===== src/rtl/mc_controller_pkg.sv =====
//==============================================================================
// mc_controller_pkg : opcodes, datapath select encodings, FSM states, ctrl vector
// Rev 1.0
//==============================================================================
`default_nettype none

package mc_controller_pkg;

   localparam int         c_op_w       = 6;

   localparam logic [5:0] c_op_rtype   = 6'b000000;
   localparam logic [5:0] c_op_j       = 6'b000010;
   localparam logic [5:0] c_op_beq     = 6'b000100;
   localparam logic [5:0] c_op_addi    = 6'b001000;
   localparam logic [5:0] c_op_ori     = 6'b001101;
   localparam logic [5:0] c_op_lw      = 6'b100011;
   localparam logic [5:0] c_op_sw      = 6'b101011;

   localparam logic [1:0] c_aluop_add  = 2'b00;
   localparam logic [1:0] c_aluop_sub  = 2'b01;
   localparam logic [1:0] c_aluop_fn   = 2'b10;
   localparam logic [1:0] c_aluop_or   = 2'b11;

   localparam logic [1:0] c_srcb_regb  = 2'b00;
   localparam logic [1:0] c_srcb_four  = 2'b01;
   localparam logic [1:0] c_srcb_imm   = 2'b10;
   localparam logic [1:0] c_srcb_immsh = 2'b11;

   localparam logic [1:0] c_pcsrc_alu  = 2'b00;
   localparam logic [1:0] c_pcsrc_out  = 2'b01;
   localparam logic [1:0] c_pcsrc_jmp  = 2'b10;

   typedef enum logic [3:0] {
      FETCH   = 4'd0,  DECODE  = 4'd1,  MEMADR  = 4'd2,  MEMRD   = 4'd3,
      MEMWB   = 4'd4,  MEMWR   = 4'd5,  RTYPEEX = 4'd6,  RTYPEWB = 4'd7,
      BEQEX   = 4'd8,  ADDIEX  = 4'd9,  ORIEX   = 4'd10, IMMWB   = 4'd11,
      JEX     = 4'd12
   } state_t;

   // memgate: enables wait on mem_ready; branch: pcen waits on zero;
   // decode: the state in which an unknown opcode raises illegal
   typedef struct packed {
      logic       iord;
      logic       irwrite;
      logic       memwrite;
      logic       regwrite;
      logic       regdst;
      logic       memtoreg;
      logic       alusrca;
      logic       zeroext;
      logic       pcen;
      logic       memgate;
      logic       branch;
      logic       decode;
      logic [1:0] alusrcb;
      logic [1:0] pcsrc;
      logic [1:0] aluop;
   } ctrl_t;

   function automatic logic is_legal_op(input logic [c_op_w-1:0] op);
      case (op)
         c_op_lw, c_op_sw, c_op_rtype, c_op_beq,
         c_op_addi, c_op_ori, c_op_j: is_legal_op = 1'b1;
         default:                     is_legal_op = 1'b0;
      endcase
   endfunction

endpackage

`default_nettype wire


===== src/rtl/mc_controller_if.sv =====
//==============================================================================
// mc_if : opcode/flag inputs and control outputs of the multicycle controller
// Rev 1.0
//==============================================================================
`default_nettype none

interface mc_if;
   import mc_controller_pkg::*;

   logic [c_op_w-1:0] op;
   logic              zero;
   logic              mem_ready;
   logic              iord, irwrite, memwrite, regwrite, regdst;
   logic              memtoreg, alusrca, zeroext, pcen, illegal;
   logic [1:0]        alusrcb, pcsrc, aluop;

   modport master (
      output op, zero, mem_ready,
      input  iord, irwrite, memwrite, regwrite, regdst,
             memtoreg, alusrca, zeroext, pcen, illegal,
             alusrcb, pcsrc, aluop
   );

   modport slave (
      input  op, zero, mem_ready,
      output iord, irwrite, memwrite, regwrite, regdst,
             memtoreg, alusrca, zeroext, pcen, illegal,
             alusrcb, pcsrc, aluop
   );

endinterface

`default_nettype wire


===== src/rtl/mc_controller_outdec.sv =====
//==============================================================================
// mc_outdec : state register -> unqualified control vector (pure Moore decode)
// Rev 1.0
//==============================================================================
`default_nettype none

module mc_outdec
   import mc_controller_pkg::*;
#(
   parameter int STATE_W = 4
) (
   input  wire logic [STATE_W-1:0] i_state,
   output ctrl_t                   o_ctrl
);

   always_comb begin
      o_ctrl = '0;
      case (i_state)
         STATE_W'(FETCH): begin
            o_ctrl.alusrcb = c_srcb_four;
            o_ctrl.irwrite = 1'b1;
            o_ctrl.pcen    = 1'b1;
            o_ctrl.memgate = 1'b1;
         end
         STATE_W'(DECODE): begin
            o_ctrl.alusrcb = c_srcb_immsh;
            o_ctrl.decode  = 1'b1;
         end
         STATE_W'(MEMADR): begin
            o_ctrl.alusrca = 1'b1;
            o_ctrl.alusrcb = c_srcb_imm;
         end
         STATE_W'(MEMRD):  o_ctrl.iord = 1'b1;
         STATE_W'(MEMWR): begin
            o_ctrl.iord     = 1'b1;
            o_ctrl.memwrite = 1'b1;
            o_ctrl.memgate  = 1'b1;
         end
         STATE_W'(MEMWB): begin
            o_ctrl.memtoreg = 1'b1;
            o_ctrl.regwrite = 1'b1;
         end
         STATE_W'(RTYPEEX): begin
            o_ctrl.alusrca = 1'b1;
            o_ctrl.alusrcb = c_srcb_regb;
            o_ctrl.aluop   = c_aluop_fn;
         end
         STATE_W'(RTYPEWB): begin
            o_ctrl.regdst   = 1'b1;
            o_ctrl.regwrite = 1'b1;
         end
         STATE_W'(BEQEX): begin
            o_ctrl.alusrca = 1'b1;
            o_ctrl.alusrcb = c_srcb_regb;
            o_ctrl.aluop   = c_aluop_sub;
            o_ctrl.pcsrc   = c_pcsrc_out;
            o_ctrl.pcen    = 1'b1;
            o_ctrl.branch  = 1'b1;
         end
         STATE_W'(ADDIEX): begin
            o_ctrl.alusrca = 1'b1;
            o_ctrl.alusrcb = c_srcb_imm;
            o_ctrl.aluop   = c_aluop_add;
         end
         STATE_W'(ORIEX): begin
            o_ctrl.alusrca = 1'b1;
            o_ctrl.alusrcb = c_srcb_imm;
            o_ctrl.aluop   = c_aluop_or;
            o_ctrl.zeroext = 1'b1;
         end
         STATE_W'(IMMWB):  o_ctrl.regwrite = 1'b1;
         STATE_W'(JEX): begin
            o_ctrl.pcsrc = c_pcsrc_jmp;
            o_ctrl.pcen  = 1'b1;
         end
         default: o_ctrl = '0;
      endcase
   end

endmodule

`default_nettype wire


===== src/rtl/mc_controller.sv =====
//==============================================================================
// mc_controller : multicycle CPU control FSM with mem_ready / zero / reset gating
// Rev 1.0
//==============================================================================
`default_nettype none

module mc_controller
   import mc_controller_pkg::*;
#(
   parameter int STATE_W = 4
) (
   input  wire logic clk,
   input  wire logic reset,
   mc_if.slave       bus
);

   logic [STATE_W-1:0] r_state;
   ctrl_t              w_ctrl;
   logic               w_ready_ok;
   logic               w_zero_ok;

   always_ff @(posedge clk) begin
      if (reset) begin
         r_state <= STATE_W'(FETCH);
      end else begin
         case (r_state)
            STATE_W'(FETCH):   if (bus.mem_ready) r_state <= STATE_W'(DECODE);
            STATE_W'(DECODE): begin
               case (bus.op)
                  c_op_lw, c_op_sw: r_state <= STATE_W'(MEMADR);
                  c_op_rtype:       r_state <= STATE_W'(RTYPEEX);
                  c_op_beq:         r_state <= STATE_W'(BEQEX);
                  c_op_addi:        r_state <= STATE_W'(ADDIEX);
                  c_op_ori:         r_state <= STATE_W'(ORIEX);
                  c_op_j:           r_state <= STATE_W'(JEX);
                  default:          r_state <= STATE_W'(FETCH);
               endcase
            end
            STATE_W'(MEMADR):  r_state <= (bus.op == c_op_lw) ? STATE_W'(MEMRD)
                                                              : STATE_W'(MEMWR);
            STATE_W'(MEMRD):   if (bus.mem_ready) r_state <= STATE_W'(MEMWB);
            STATE_W'(MEMWR):   if (bus.mem_ready) r_state <= STATE_W'(FETCH);
            STATE_W'(RTYPEEX): r_state <= STATE_W'(RTYPEWB);
            STATE_W'(ADDIEX),
            STATE_W'(ORIEX):   r_state <= STATE_W'(IMMWB);
            default:           r_state <= STATE_W'(FETCH);
         endcase
      end
   end

   mc_outdec #(
      .STATE_W (STATE_W)
   ) u_outdec (
      .i_state (r_state),
      .o_ctrl  (w_ctrl)
   );

   // Reset must suppress every write even mid-access, hence the combinational gate
   assign w_ready_ok   = ~w_ctrl.memgate | bus.mem_ready;
   assign w_zero_ok    = ~w_ctrl.branch  | bus.zero;

   assign bus.irwrite  = ~reset & w_ctrl.irwrite  & w_ready_ok;
   assign bus.memwrite = ~reset & w_ctrl.memwrite & w_ready_ok;
   assign bus.pcen     = ~reset & w_ctrl.pcen     & w_ready_ok & w_zero_ok;
   assign bus.regwrite = ~reset & w_ctrl.regwrite;
   assign bus.illegal  = ~reset & w_ctrl.decode   & ~is_legal_op(bus.op);

   assign bus.iord     = w_ctrl.iord;
   assign bus.regdst   = w_ctrl.regdst;
   assign bus.memtoreg = w_ctrl.memtoreg;
   assign bus.alusrca  = w_ctrl.alusrca;
   assign bus.zeroext  = w_ctrl.zeroext;
   assign bus.alusrcb  = w_ctrl.alusrcb;
   assign bus.pcsrc    = w_ctrl.pcsrc;
   assign bus.aluop    = w_ctrl.aluop;

endmodule

`default_nettype wire


===== src/flat_wrapper.sv =====
// flat-port wrapper written by rule: the top's interface ports become plain ports
module mc_controller_flat import mc_controller_pkg::*;
#(
   parameter int STATE_W = 4
)
  (clk, reset, bus_op, bus_zero, bus_mem_ready, bus_iord, bus_irwrite, bus_memwrite, bus_regwrite, bus_regdst, bus_memtoreg, bus_alusrca, bus_zeroext, bus_pcen, bus_illegal, bus_alusrcb, bus_pcsrc, bus_aluop);
  mc_if bus_i ();
  input  wire logic clk;
  input  wire logic reset;
  input wire logic [$bits(bus_i.op)-1:0] bus_op;
  input wire logic [$bits(bus_i.zero)-1:0] bus_zero;
  input wire logic [$bits(bus_i.mem_ready)-1:0] bus_mem_ready;
  output wire logic [$bits(bus_i.iord)-1:0] bus_iord;
  output wire logic [$bits(bus_i.irwrite)-1:0] bus_irwrite;
  output wire logic [$bits(bus_i.memwrite)-1:0] bus_memwrite;
  output wire logic [$bits(bus_i.regwrite)-1:0] bus_regwrite;
  output wire logic [$bits(bus_i.regdst)-1:0] bus_regdst;
  output wire logic [$bits(bus_i.memtoreg)-1:0] bus_memtoreg;
  output wire logic [$bits(bus_i.alusrca)-1:0] bus_alusrca;
  output wire logic [$bits(bus_i.zeroext)-1:0] bus_zeroext;
  output wire logic [$bits(bus_i.pcen)-1:0] bus_pcen;
  output wire logic [$bits(bus_i.illegal)-1:0] bus_illegal;
  output wire logic [$bits(bus_i.alusrcb)-1:0] bus_alusrcb;
  output wire logic [$bits(bus_i.pcsrc)-1:0] bus_pcsrc;
  output wire logic [$bits(bus_i.aluop)-1:0] bus_aluop;
  assign bus_i.op = bus_op;
  assign bus_i.zero = bus_zero;
  assign bus_i.mem_ready = bus_mem_ready;
  assign bus_iord = bus_i.iord;
  assign bus_irwrite = bus_i.irwrite;
  assign bus_memwrite = bus_i.memwrite;
  assign bus_regwrite = bus_i.regwrite;
  assign bus_regdst = bus_i.regdst;
  assign bus_memtoreg = bus_i.memtoreg;
  assign bus_alusrca = bus_i.alusrca;
  assign bus_zeroext = bus_i.zeroext;
  assign bus_pcen = bus_i.pcen;
  assign bus_illegal = bus_i.illegal;
  assign bus_alusrcb = bus_i.alusrcb;
  assign bus_pcsrc = bus_i.pcsrc;
  assign bus_aluop = bus_i.aluop;
  mc_controller #(.STATE_W(STATE_W)) u_core (.clk(clk), .reset(reset), .bus(bus_i));
endmodule

===== config.mk =====
export PLATFORM = asap7
export DESIGN_NAME = mc_controller_flat
export DESIGN_NICKNAME = d
export VERILOG_FILES = /design/src/rtl/mc_controller_pkg.sv /design/src/rtl/mc_controller_if.sv /design/src/rtl/mc_controller_outdec.sv /design/src/rtl/mc_controller.sv /design/src/flat_wrapper.sv
export SDC_FILE = /design/constraint.sdc
export NUM_CORES = 1
export LEC_CHECK = 0
export BUFFER_PORTS_ARGS = -buffer_cell BUFx2_ASAP7_75t_R
export CORE_AREA = 0.5 0.5 4.7 6.5
export CORNER = TC
export DETAILED_ROUTE_END_ITERATION = 7
export DIE_AREA = 0 0 5.2 7
export GPL_TIMING_DRIVEN = 0
export PLACE_DENSITY = 0.74
export SLEW_MARGIN = 20
export SYNTH_ARGS = -nofsm -noshare
export SYNTH_HDL_FRONTEND = slang
export SYNTH_SLANG_ARGS = --single-unit

===== constraint.sdc =====
# times in ps, capacitances in fF
create_clock -name clk -period 250 [get_ports clk]
set_input_delay 50 -clock clk [delete_from_list [all_inputs] [get_ports clk]]
set_output_delay 50 -clock clk [all_outputs]
set_load 1 [all_outputs]

==> results of run 1 <==
[cell usage in the layout (no fill, tap or decap), types with 4 or more instances in the layout]
cell type	instances
INVx1	7
AND2x2	6
BUFx6f	10
OA211x2	4
AND3x1	7
OR3x1	8
NAND2x1	5
OR5x1	4
AND5x1	4
OR4x1	5
DFFHQNx1	4
BUFx3	14
AOI211x1	4
BUFx2	20
[layer usage]
layer	GRT usage	part of all wire	up-vias
M1	-	-	436
M2	0.179	0.33	587
M3	0.215	0.55	87
M4	0.0210	0.077	21
M5	0.0227	0.033	0
M6	0	0	0
M7	0	0	-
[stage by stage]
step            util  setup TNS, ps  worst slack, ps  hold WS [ps]
2_1_floorplan      -              0             1.94          45.7
3_3_place_gp   0.537          -68.3            -36.3          74.1
3_5_place_dp   0.537          -76.3            -38.6          73.8
4_1_cts        0.632           -191            -32.8          36.5
5_1_grt        0.663           -258            -39.0          38.2
6_report       0.663           -193            -32.5          38.4
[cell type report]
| type | instances | area (um^2) |
|---|---|---|
| Fill cell | 121 | 8.33 |
| Multi-Input combinational cell | 72 | 8.31 |
| Timing Repair Buffer | 38 | 3.60 |
| Tap cell | 44 | 1.28 |
| Buffer | 8 | 1.20 |
| Sequential cell | 4 | 1.17 |
| Inverter | 11 | 0.598 |
| Clock buffer | 3 | 0.219 |
[kinds of logic (layout without fill, tap and decap cells)]
logic type,Yosys count,in the layout
simple gates,53,53
xor+xnor,3,3
compound gates,16,16
flops,4,4
buf+inv,19,60
[power by group]
part           internal, uW  switching (uW)  leakage (uW)  total (uW)
Clock                  12.0            7.15      0.000205        19.2
Sequential             26.6            2.41      0.000895        29.0
Combinational           109            84.2        0.0163         194
[repair_timing]
item / in CTS / in global routing
pin swaps: 3 / 1
setup endpoints to repair: 15 / 15
cloned: 0 / 0
setup buffers: 9 / 6
gates resized for setup: 37 / 10
[worst paths after layout]
| kind | start | end | slack, ps | cells past startpoint |
|---|---|---|---|---|
| max reg2reg | u_core.r_state[2] | u_core.r_state[2] | 3 | 8 |
| min | reset | u_core.r_state[1] | 38 | 2 |
| max | u_core.r_state[2] | bus_pcen | -32 | 6 |
| min reg2reg | u_core.r_state[2] | u_core.r_state[3] | 92 | 3 |
==> flow_metrics.env, run 1 <==
export IMPL_status="complete, but fails checks"
export IMPL_violations="setup timing"
export IMPL_hold_viol=0
export IMPL_vdd_drop_max_mv=5.89
export IMPL_finalPower_uw=242
export IMPL_cp_end_kind="primary output"
export IMPL_fp_coreArea_um2=24.7
export IMPL_fp_dieW_um=5.20
export IMPL_via_per_inst=6.28
export IMPL_area_growth_pct=60.4
export IMPL_yosysTopAreaCell="DFFHQNx1"
export IMPL_wl_per_cell_um=1.52
export IMPL_worstMarginPinSlew_ps=67.1
export IMPL_synth_comb_area_leader="simple AND/OR/NAND/NOR gates"
export IMPL_timing_slew_headroom=0.790
export IMPL_remaining_drc_errors=0
export IMPL_critPathRequiredTime_ps=200
export IMPL_synthTopCellsByArea="DFFHQNx1 (11%), AND2x2 (7.7%), AND3x1 (6.9%)"
export IMPL_largest_reg_flops=4
export IMPL_final_cell_count_no_fill=180
export IMPL_portBuffers=24
export IMPL_slowest_stage="DFFHQNx1"
export IMPL_synth_top_area_frac=0.114
export IMPL_cap_violations=0
export IMPL_max_freq_mhz=3540
export IMPL_syn_inst=95
export IMPL_synth_common_cells="INVx1 (11), AND2x2 (9), AND3x1 (8), OR3x1 (8), BUFx2 (7)"
export IMPL_drive_gt1_frac=0.566
export IMPL_first_global_vias=1072
export IMPL_m4_length_um=21
export IMPL_synth_simple_area_share=0.496
export IMPL_netlist_area_um2=10.2
export IMPL_track_usage=0.0920
export IMPL_worstPathCellList="BUFx6f -> XNOR2x2 -> AND4x1 -> NOR2x1 -> AND5x1 -> BUFx3"
export IMPL_firstDrtPassIters=3
export IMPL_grt_max_degree=11
export IMPL_clockRootBuffer="BUFx2"
export IMPL_synth_xor_area_share=0.0471
export IMPL_cts_htree_levels=1
export IMPL_avgSynthCellArea_um2=0.107
export IMPL_die_area_um2=36.4
export IMPL_dp_cells=163
export IMPL_hold_path_class="input port to flip-flop"
export IMPL_regMostFlops="u_core.r_state"
export IMPL_path_delay_family="simple AND/OR/NAND/NOR gates"
export IMPL_fin_nets=148
export IMPL_dpl_cell_area_um2=13.3
export IMPL_drt_m2_wl_um=91
export IMPL_largestRegisters="u_core.r_state: 4 flops"
export IMPL_fin_crit_sh=1.13
export IMPL_ys_seq_area_frac=0.114
export IMPL_grt_setup_unrepaired="yes"
export IMPL_drtAntennaViolNets=0
export IMPL_cts_buffer_depth=2
export IMPL_fin_crit_ps=282
export IMPL_ys_flop_type="DFFHQNx1"
export IMPL_synth_cell_types=26
export IMPL_grt_overflow=0
export IMPL_synth_seq_cells=4
export IMPL_finalWorstSetupSlack_ps=-32.5
export IMPL_ys_async_sr_fraction=0
export IMPL_drt_iter0_markers=21
export IMPL_antenna_cells=0
export IMPL_stdcell_area_um2=16.4
export IMPL_m3_length_um=150
export IMPL_slew_violations=0
export IMPL_cp_start_kind="flip-flop"
export IMPL_hpwl_um=186
export IMPL_pin_count=26
export IMPL_cts_tree="done"
export IMPL_numCtsBuffers=3
export IMPL_p_leak_uw=0.0174
export IMPL_row_count=22
export IMPL_path_buf_inv=2
export IMPL_wl_um=273
export IMPL_fin_worst_skew_ps=1.03
export IMPL_clock_latency_ps=34
export IMPL_synth_compound_area_frac=0.231
export IMPL_synth_fa_ha_area_frac=0
export IMPL_hold_buffers=0
export IMPL_syn_nets=105
export IMPL_cts_num_sinks=4
export IMPL_cp_arrival_ps=232
export IMPL_worstPathMaxFanout=2
export IMPL_crit_path_max_incr_delay_ps=57
export IMPL_powerDensity_nw_per_um2=14800
export IMPL_finalSetupViolCount=11
export IMPL_yosysMostFrequentCell="INVx1"
export IMPL_initial_core_util=0.413
export IMPL_routabilityCongestion=0.510
export IMPL_ys_warn_count=1
export IMPL_grt_pass1_wl_um=448
export IMPL_worst_setup_path_type="flip-flop to primary output"
export IMPL_dieHeight_um=7
export IMPL_vias=1131
export IMPL_clk_pin_slew_ps=9
No activity file was read; power rests on OpenSTA's default activity.
==> run 2: changes to the inputs <==
--- a/config.mk
+++ b/config.mk
@@ -14,2 +14,3 @@
 export PLACE_DENSITY = 0.74
+export SKIP_LAST_GASP = 1
 export SLEW_MARGIN = 20
==> constraint.sdc (replaced) <==
# times in ps, capacitances in fF
create_clock -name clk -period 250 [get_ports clk]
set_input_delay 12.5 -clock clk [delete_from_list [all_inputs] [get_ports clk]]
set_output_delay 12.5 -clock clk [all_outputs]
set_load 1 [all_outputs]
==> run 2 against run 1 <==
The flow finishes with violations (hold timing). Hold slack worse by 39 ps. Critical path depth unchanged. Design area decreased by 13%. Die area unchanged. Wire length fell by 9.2%. Final cell count shrank 5.0%. Clock-buffer cell count stayed put. Sequential power about the same. Register-to-register slack improved by 17 ps. Largest cell class unchanged. Highest routed layer unchanged.
==> flow_metrics.env, run 2 (synthesis results as in run 1) <==
export IMPL_wl_per_cell_um=1.45
export IMPL_grt_pass1_wl_um=433
export IMPL_p_leak_uw=0.0131
export IMPL_mostFrequentLayoutCells="BUFx2 (27), INVx1 (10), AND2x2 (9)"
export IMPL_antenna_cells=0
export IMPL_drive_gt1_frac=0.488
export IMPL_globalRoutem4Util=0.0152
export IMPL_largestRegisters="u_core.r_state: 4 flops"
export IMPL_routabilityCongestion=0.505
export IMPL_wl_um=248
export IMPL_clk_pin_slew_ps=10
export IMPL_largest_reg_flops=4
export IMPL_clockRootBuffer="BUFx2"
export IMPL_hpwl_um=192
export IMPL_cp_arrival_ps=235
export IMPL_grt_overflow=0
export IMPL_via_per_inst=6.12
export IMPL_worstPathMaxFanout=2
export IMPL_regMostFlops="u_core.r_state"
export IMPL_grt_util_m3=0.213
export IMPL_critPathRequiredTime_ps=238
export IMPL_portBuffers=24
export IMPL_clock_latency_ps=34
export IMPL_worstMarginPinSlew_ps=63.1
export IMPL_final_common_cell="BUFx2"
export IMPL_vdd_drop_max_mv=4.73
export IMPL_setup_tns_ps=0
export IMPL_cp_start_kind="flip-flop"
export IMPL_remaining_drc_errors=0
export IMPL_grt_setup_unrepaired="yes"
export IMPL_drtAntennaViolNets=0
export IMPL_row_count=22
export IMPL_cap_violations=0
export IMPL_fin_crit_ps=247
export IMPL_vias=1046
export IMPL_cts_tree="done"
export IMPL_dieHeight_um=7
export IMPL_status="complete, but fails checks"
export IMPL_first_global_vias=1047
export IMPL_cts_htree_levels=1
export IMPL_cts_num_sinks=4
export IMPL_fin_crit_sh=0.990
export IMPL_pin_count=26
export IMPL_slew_violations=0
export IMPL_timing_slew_headroom=0.803
export IMPL_grt_max_degree=11
export IMPL_fin_worst_skew_ps=1.28
export IMPL_final_cell_count_no_fill=171
export IMPL_max_freq_mhz=4040
export IMPL_finalPower_uw=196
export IMPL_dp_cells=163
export IMPL_initial_core_util=0.413
export IMPL_area_growth_pct=39.3
export IMPL_worst_setup_path_type="flip-flop to primary output"
export IMPL_hold_path_class="input port to flip-flop"
export IMPL_use_m2=0.180
export IMPL_fp_coreArea_um2=24.7
export IMPL_die_area_um2=36.4
export IMPL_firstDrtPassIters=3
export IMPL_busiest_layer="M3"
export IMPL_finalSetupViolCount=0
export IMPL_hold_viol=1
export IMPL_track_usage=0.0897
export IMPL_numCtsBuffers=3
export IMPL_cp_end_kind="primary output"
export IMPL_violations="hold timing"
export IMPL_num_fill_cells=139
export IMPL_cts_buffer_depth=2
export IMPL_hold_buffers=0
export IMPL_powerDensity_nw_per_um2=13800
export IMPL_drt_iter0_markers=12
export IMPL_fp_dieW_um=5.20
export IMPL_fin_nets=139
export IMPL_hold_ws_ps=-0.0723
-- run 2: cell types whose count changed in the layout (fill, tap and decap cells not counted), sizes merged --
cell,before,now
BUF,49,40
-- run 2: layer usage --
layer	share of wire	wire length (um)	up-vias
M5	0.024	6	0
M1	-	-	418
M4	0.056	14	15
M3	0.57	141	58
M7	0	0	-
M2	0.35	86	555
M6	0	0	0
-- run 2: final cells by class --
class / instances / area (um^2) / share of cell area
inverters: 11 / 0.496 / 0.0349
clock buffers: 3 / 0.219 / 0.0154
repair buffers: 29 / 2.26 / 0.159
multi-input cells: 72 / 7.90 / 0.556
plain buffers: 8 / 0.889 / 0.0626
flip-flops and latches: 4 / 1.17 / 0.0821
well taps: 44 / 1.28 / 0.0903
-- run 2: stage by stage --
step            util  hold WS [ps]  worst slack, ps  instance area (um^2)
2_1_floorplan      -          8.19             32.4                  10.2
3_5_place_dp   0.536          38.5             3.64                  13.2
4_1_cts        0.574          1.16            0.868                  14.2
5_1_grt        0.576        0.0354            -3.53                  14.2
6_report       0.576       -0.0723             2.59                  14.2
3_3_place_gp   0.536          36.5             5.22                  13.2
-- run 2: worst paths after layout --
check	startpoint	end	slack, ps	cells after the start
setup reg to reg	u_core.r_state[0]	u_core.r_state[0]	20	7
hold / removal	reset	u_core.r_state[1]	-0.07	2
hold reg to reg	u_core.r_state[2]	u_core.r_state[3]	96	3
setup / recovery	u_core.r_state[2]	bus_pcen	3	6
-- run 2: what timing repair did --
action,in CTS,in global routing
cloned,0,0
pin swaps,0,2
hold endpoints to repair,0,0
setup buffers,5,0
setup endpoints to repair,3,4
resized for setup,8,3
-- run 2: report_power, final --
group | total (uW) | switching (uW) | internal (uW) | leakage (uW)
clock | 19.7 | 7.65 | 12.1 | 0.000205
combinational | 148 | 71.6 | 76.0 | 0.0120
sequential | 28.7 | 2.10 | 26.6 | 0.000895
-- run 2: critical path, cell delays in order (launching register included) --
cell      delay [ps]
DFFHQNx1          57
BUFx6f            21
XNOR2x2           33
AND4x1            21
NOR2x1            11
AND5x1            38
BUFx3             19
==> run 3: changes to the inputs <==
- clock period: 250 -> 210 ps (I/O delays scaled with it)
==> run 3 against run 2 <==
The run ends with setup timing unresolved. Combinational power grew 73%. Largest cell class unchanged. Non-clock buffer count grew 12. Utilization grew 11 points. Largest power group unchanged. Clock-buffer cell count is the same. Sequential cell count is the same.
==> flow_metrics.env, run 3 (synthesis results as in run 1) <==
export IMPL_status="complete, but fails checks"
export IMPL_violations="setup timing"
export IMPL_remaining_drc_errors=0
export IMPL_final_common_cell="BUFx2"
export IMPL_timing_slew_headroom=0.881
export IMPL_row_count=22
export IMPL_regMostFlops="u_core.r_state"
export IMPL_area_growth_pct=65.4
export IMPL_routabilityCongestion=0.517
export IMPL_fp_coreArea_um2=24.7
export IMPL_cts_buffer_depth=2
export IMPL_crit_path_max_incr_delay_ps=58
export IMPL_slowest_stage="DFFHQNx1"
export IMPL_num_fill_cells=120
export IMPL_worstPathCellList="BUFx6f -> XNOR2x2 -> AND4x1 -> NOR2x1 -> AND5x1 -> BUFx3"
export IMPL_finalSetupViolCount=18
export IMPL_portBuffers=24
export IMPL_fp_dieW_um=5.20
export IMPL_stdcell_area_um2=16.9
export IMPL_drt_m2_wl_um=98
export IMPL_via_per_inst=6.26
export IMPL_track_usage=0.109
export IMPL_largestRegisters="u_core.r_state: 4 flops"
export IMPL_slew_violations=0
export IMPL_cp_arrival_ps=236
export IMPL_hold_viol=0
export IMPL_path_delay_family="simple AND/OR/NAND/NOR gates"
export IMPL_worstPathMaxFanout=2
export IMPL_antenna_cells=0
export IMPL_wl_um=303
export IMPL_largest_reg_flops=4
export IMPL_clock_latency_ps=36
export IMPL_die_area_um2=36.4
export IMPL_m3_length_um=170
export IMPL_grt_overflow=0
export IMPL_drtAntennaViolNets=0
export IMPL_vdd_drop_max_mv=9.95
export IMPL_clockRootBuffer="BUFx2"
export IMPL_initial_core_util=0.413
export IMPL_grt_pass1_wl_um=504
export IMPL_clk_pin_slew_ps=11
export IMPL_pin_count=26
export IMPL_cts_htree_levels=1
export IMPL_hpwl_um=189
export IMPL_critPathRequiredTime_ps=200
export IMPL_firstDrtPassIters=2
export IMPL_dpl_cell_area_um2=13.3
export IMPL_mostFrequentLayoutCells="BUFx2 (19), BUFx3 (17), BUFx6f (11), OR3x1 (8), INVx1 (7)"
export IMPL_path_buf_inv=2
export IMPL_dp_worst_setup_slack_ps=-24.3
export IMPL_drt_iter0_markers=7
export IMPL_grt_setup_unrepaired="yes"
export IMPL_max_freq_mhz=4060
export IMPL_dieHeight_um=7
export IMPL_finalWorstSetupSlack_ps=-36.3
export IMPL_fin_nets=151
export IMPL_cts_num_sinks=4
export IMPL_vias=1145
export IMPL_cts_tree="done"
export IMPL_grt_max_degree=11
export IMPL_cp_start_kind="flip-flop"
export IMPL_fin_crit_sh=1.17
export IMPL_first_global_vias=1121
export IMPL_fin_worst_skew_ps=2.07
export IMPL_cap_violations=0
export IMPL_wl_per_cell_um=1.66
export IMPL_cp_end_kind="primary output"
export IMPL_worstMarginPinSlew_ps=38.2
export IMPL_fin_crit_ps=246
export IMPL_hold_path_class="input port to flip-flop"
export IMPL_p_leak_uw=0.0186
export IMPL_m4_length_um=20
export IMPL_numCtsBuffers=3
export IMPL_worst_setup_path_type="flip-flop to primary output"
export IMPL_powerDensity_nw_per_um2=18600
export IMPL_drive_gt1_frac=0.583
run 3: final timing paths:
check                    start           endpoint  slack, ps  cells past startpoint
max          u_core.r_state[2]           bus_pcen        -36                      6
min                      reset  u_core.r_state[1]         12                      3
max reg2reg  u_core.r_state[0]  u_core.r_state[0]        -28                      8
min reg2reg  u_core.r_state[2]  u_core.r_state[3]         94                      3
run 3: routing by layer:
| metal | part of all wire | global-route usage | vias to the layer above |
|---|---|---|---|
| M1 | - | - | 442 |
| M6 | 0 | 0 | 0 |
| M3 | 0.56 | 0.258 | 74 |
| M2 | 0.32 | 0.206 | 605 |
| M5 | 0.040 | 0.0370 | 0 |
| M7 | 0 | 0 | - |
| M4 | 0.066 | 0.0186 | 24 |
run 3: layout make-up:
type | count | area, um^2 | share of cell area
Buffer | 8 | 1.20 | 0.0708
Clock buffer | 3 | 0.219 | 0.0130
Inverter | 11 | 0.612 | 0.0363
Multi-Input combinational cell | 72 | 8.33 | 0.493
Sequential cell | 4 | 1.17 | 0.0691
Tap cell | 44 | 1.28 | 0.0760
Timing Repair Buffer | 41 | 4.08 | 0.242
run 3: power breakdown:
group / total, uW / leakage, uW / internal [uW] / switching [uW]
sequential: 34.5 / 0.000895 / 31.6 / 2.94
combinational: 256 / 0.0175 / 147 / 109
clock: 24.4 / 0.000205 / 14.4 / 10.1
total: 315 / 0.0186 / 193 / 122
run 3: what timing repair did:
item,CTS,global route
setup buffers,15,1
hold buffers,1,0
hold endpoints to repair,3,0
gates resized for setup,36,10
pin swaps,6,8
setup endpoints to repair,18,19
run 3: tightest hold or removal path, stage by stage:
cell	delay [ps]
BUFx2	13
BUFx2	23
AOI211x1	13
run 3: per-stage QoR:
stage	setup TNS [ps]	power, uW	instances	utilization	hold WS [ps]
after CTS	-276	297	182	0.668	10.9
after global routing	-401	323	183	0.684	12.6
final	-328	315	183	0.684	11.8
after global placement	-51.5	186	163	0.538	34.4
after detailed placement	-61.8	187	163	0.538	33.8
after floorplan	0	154	95	-	6.19
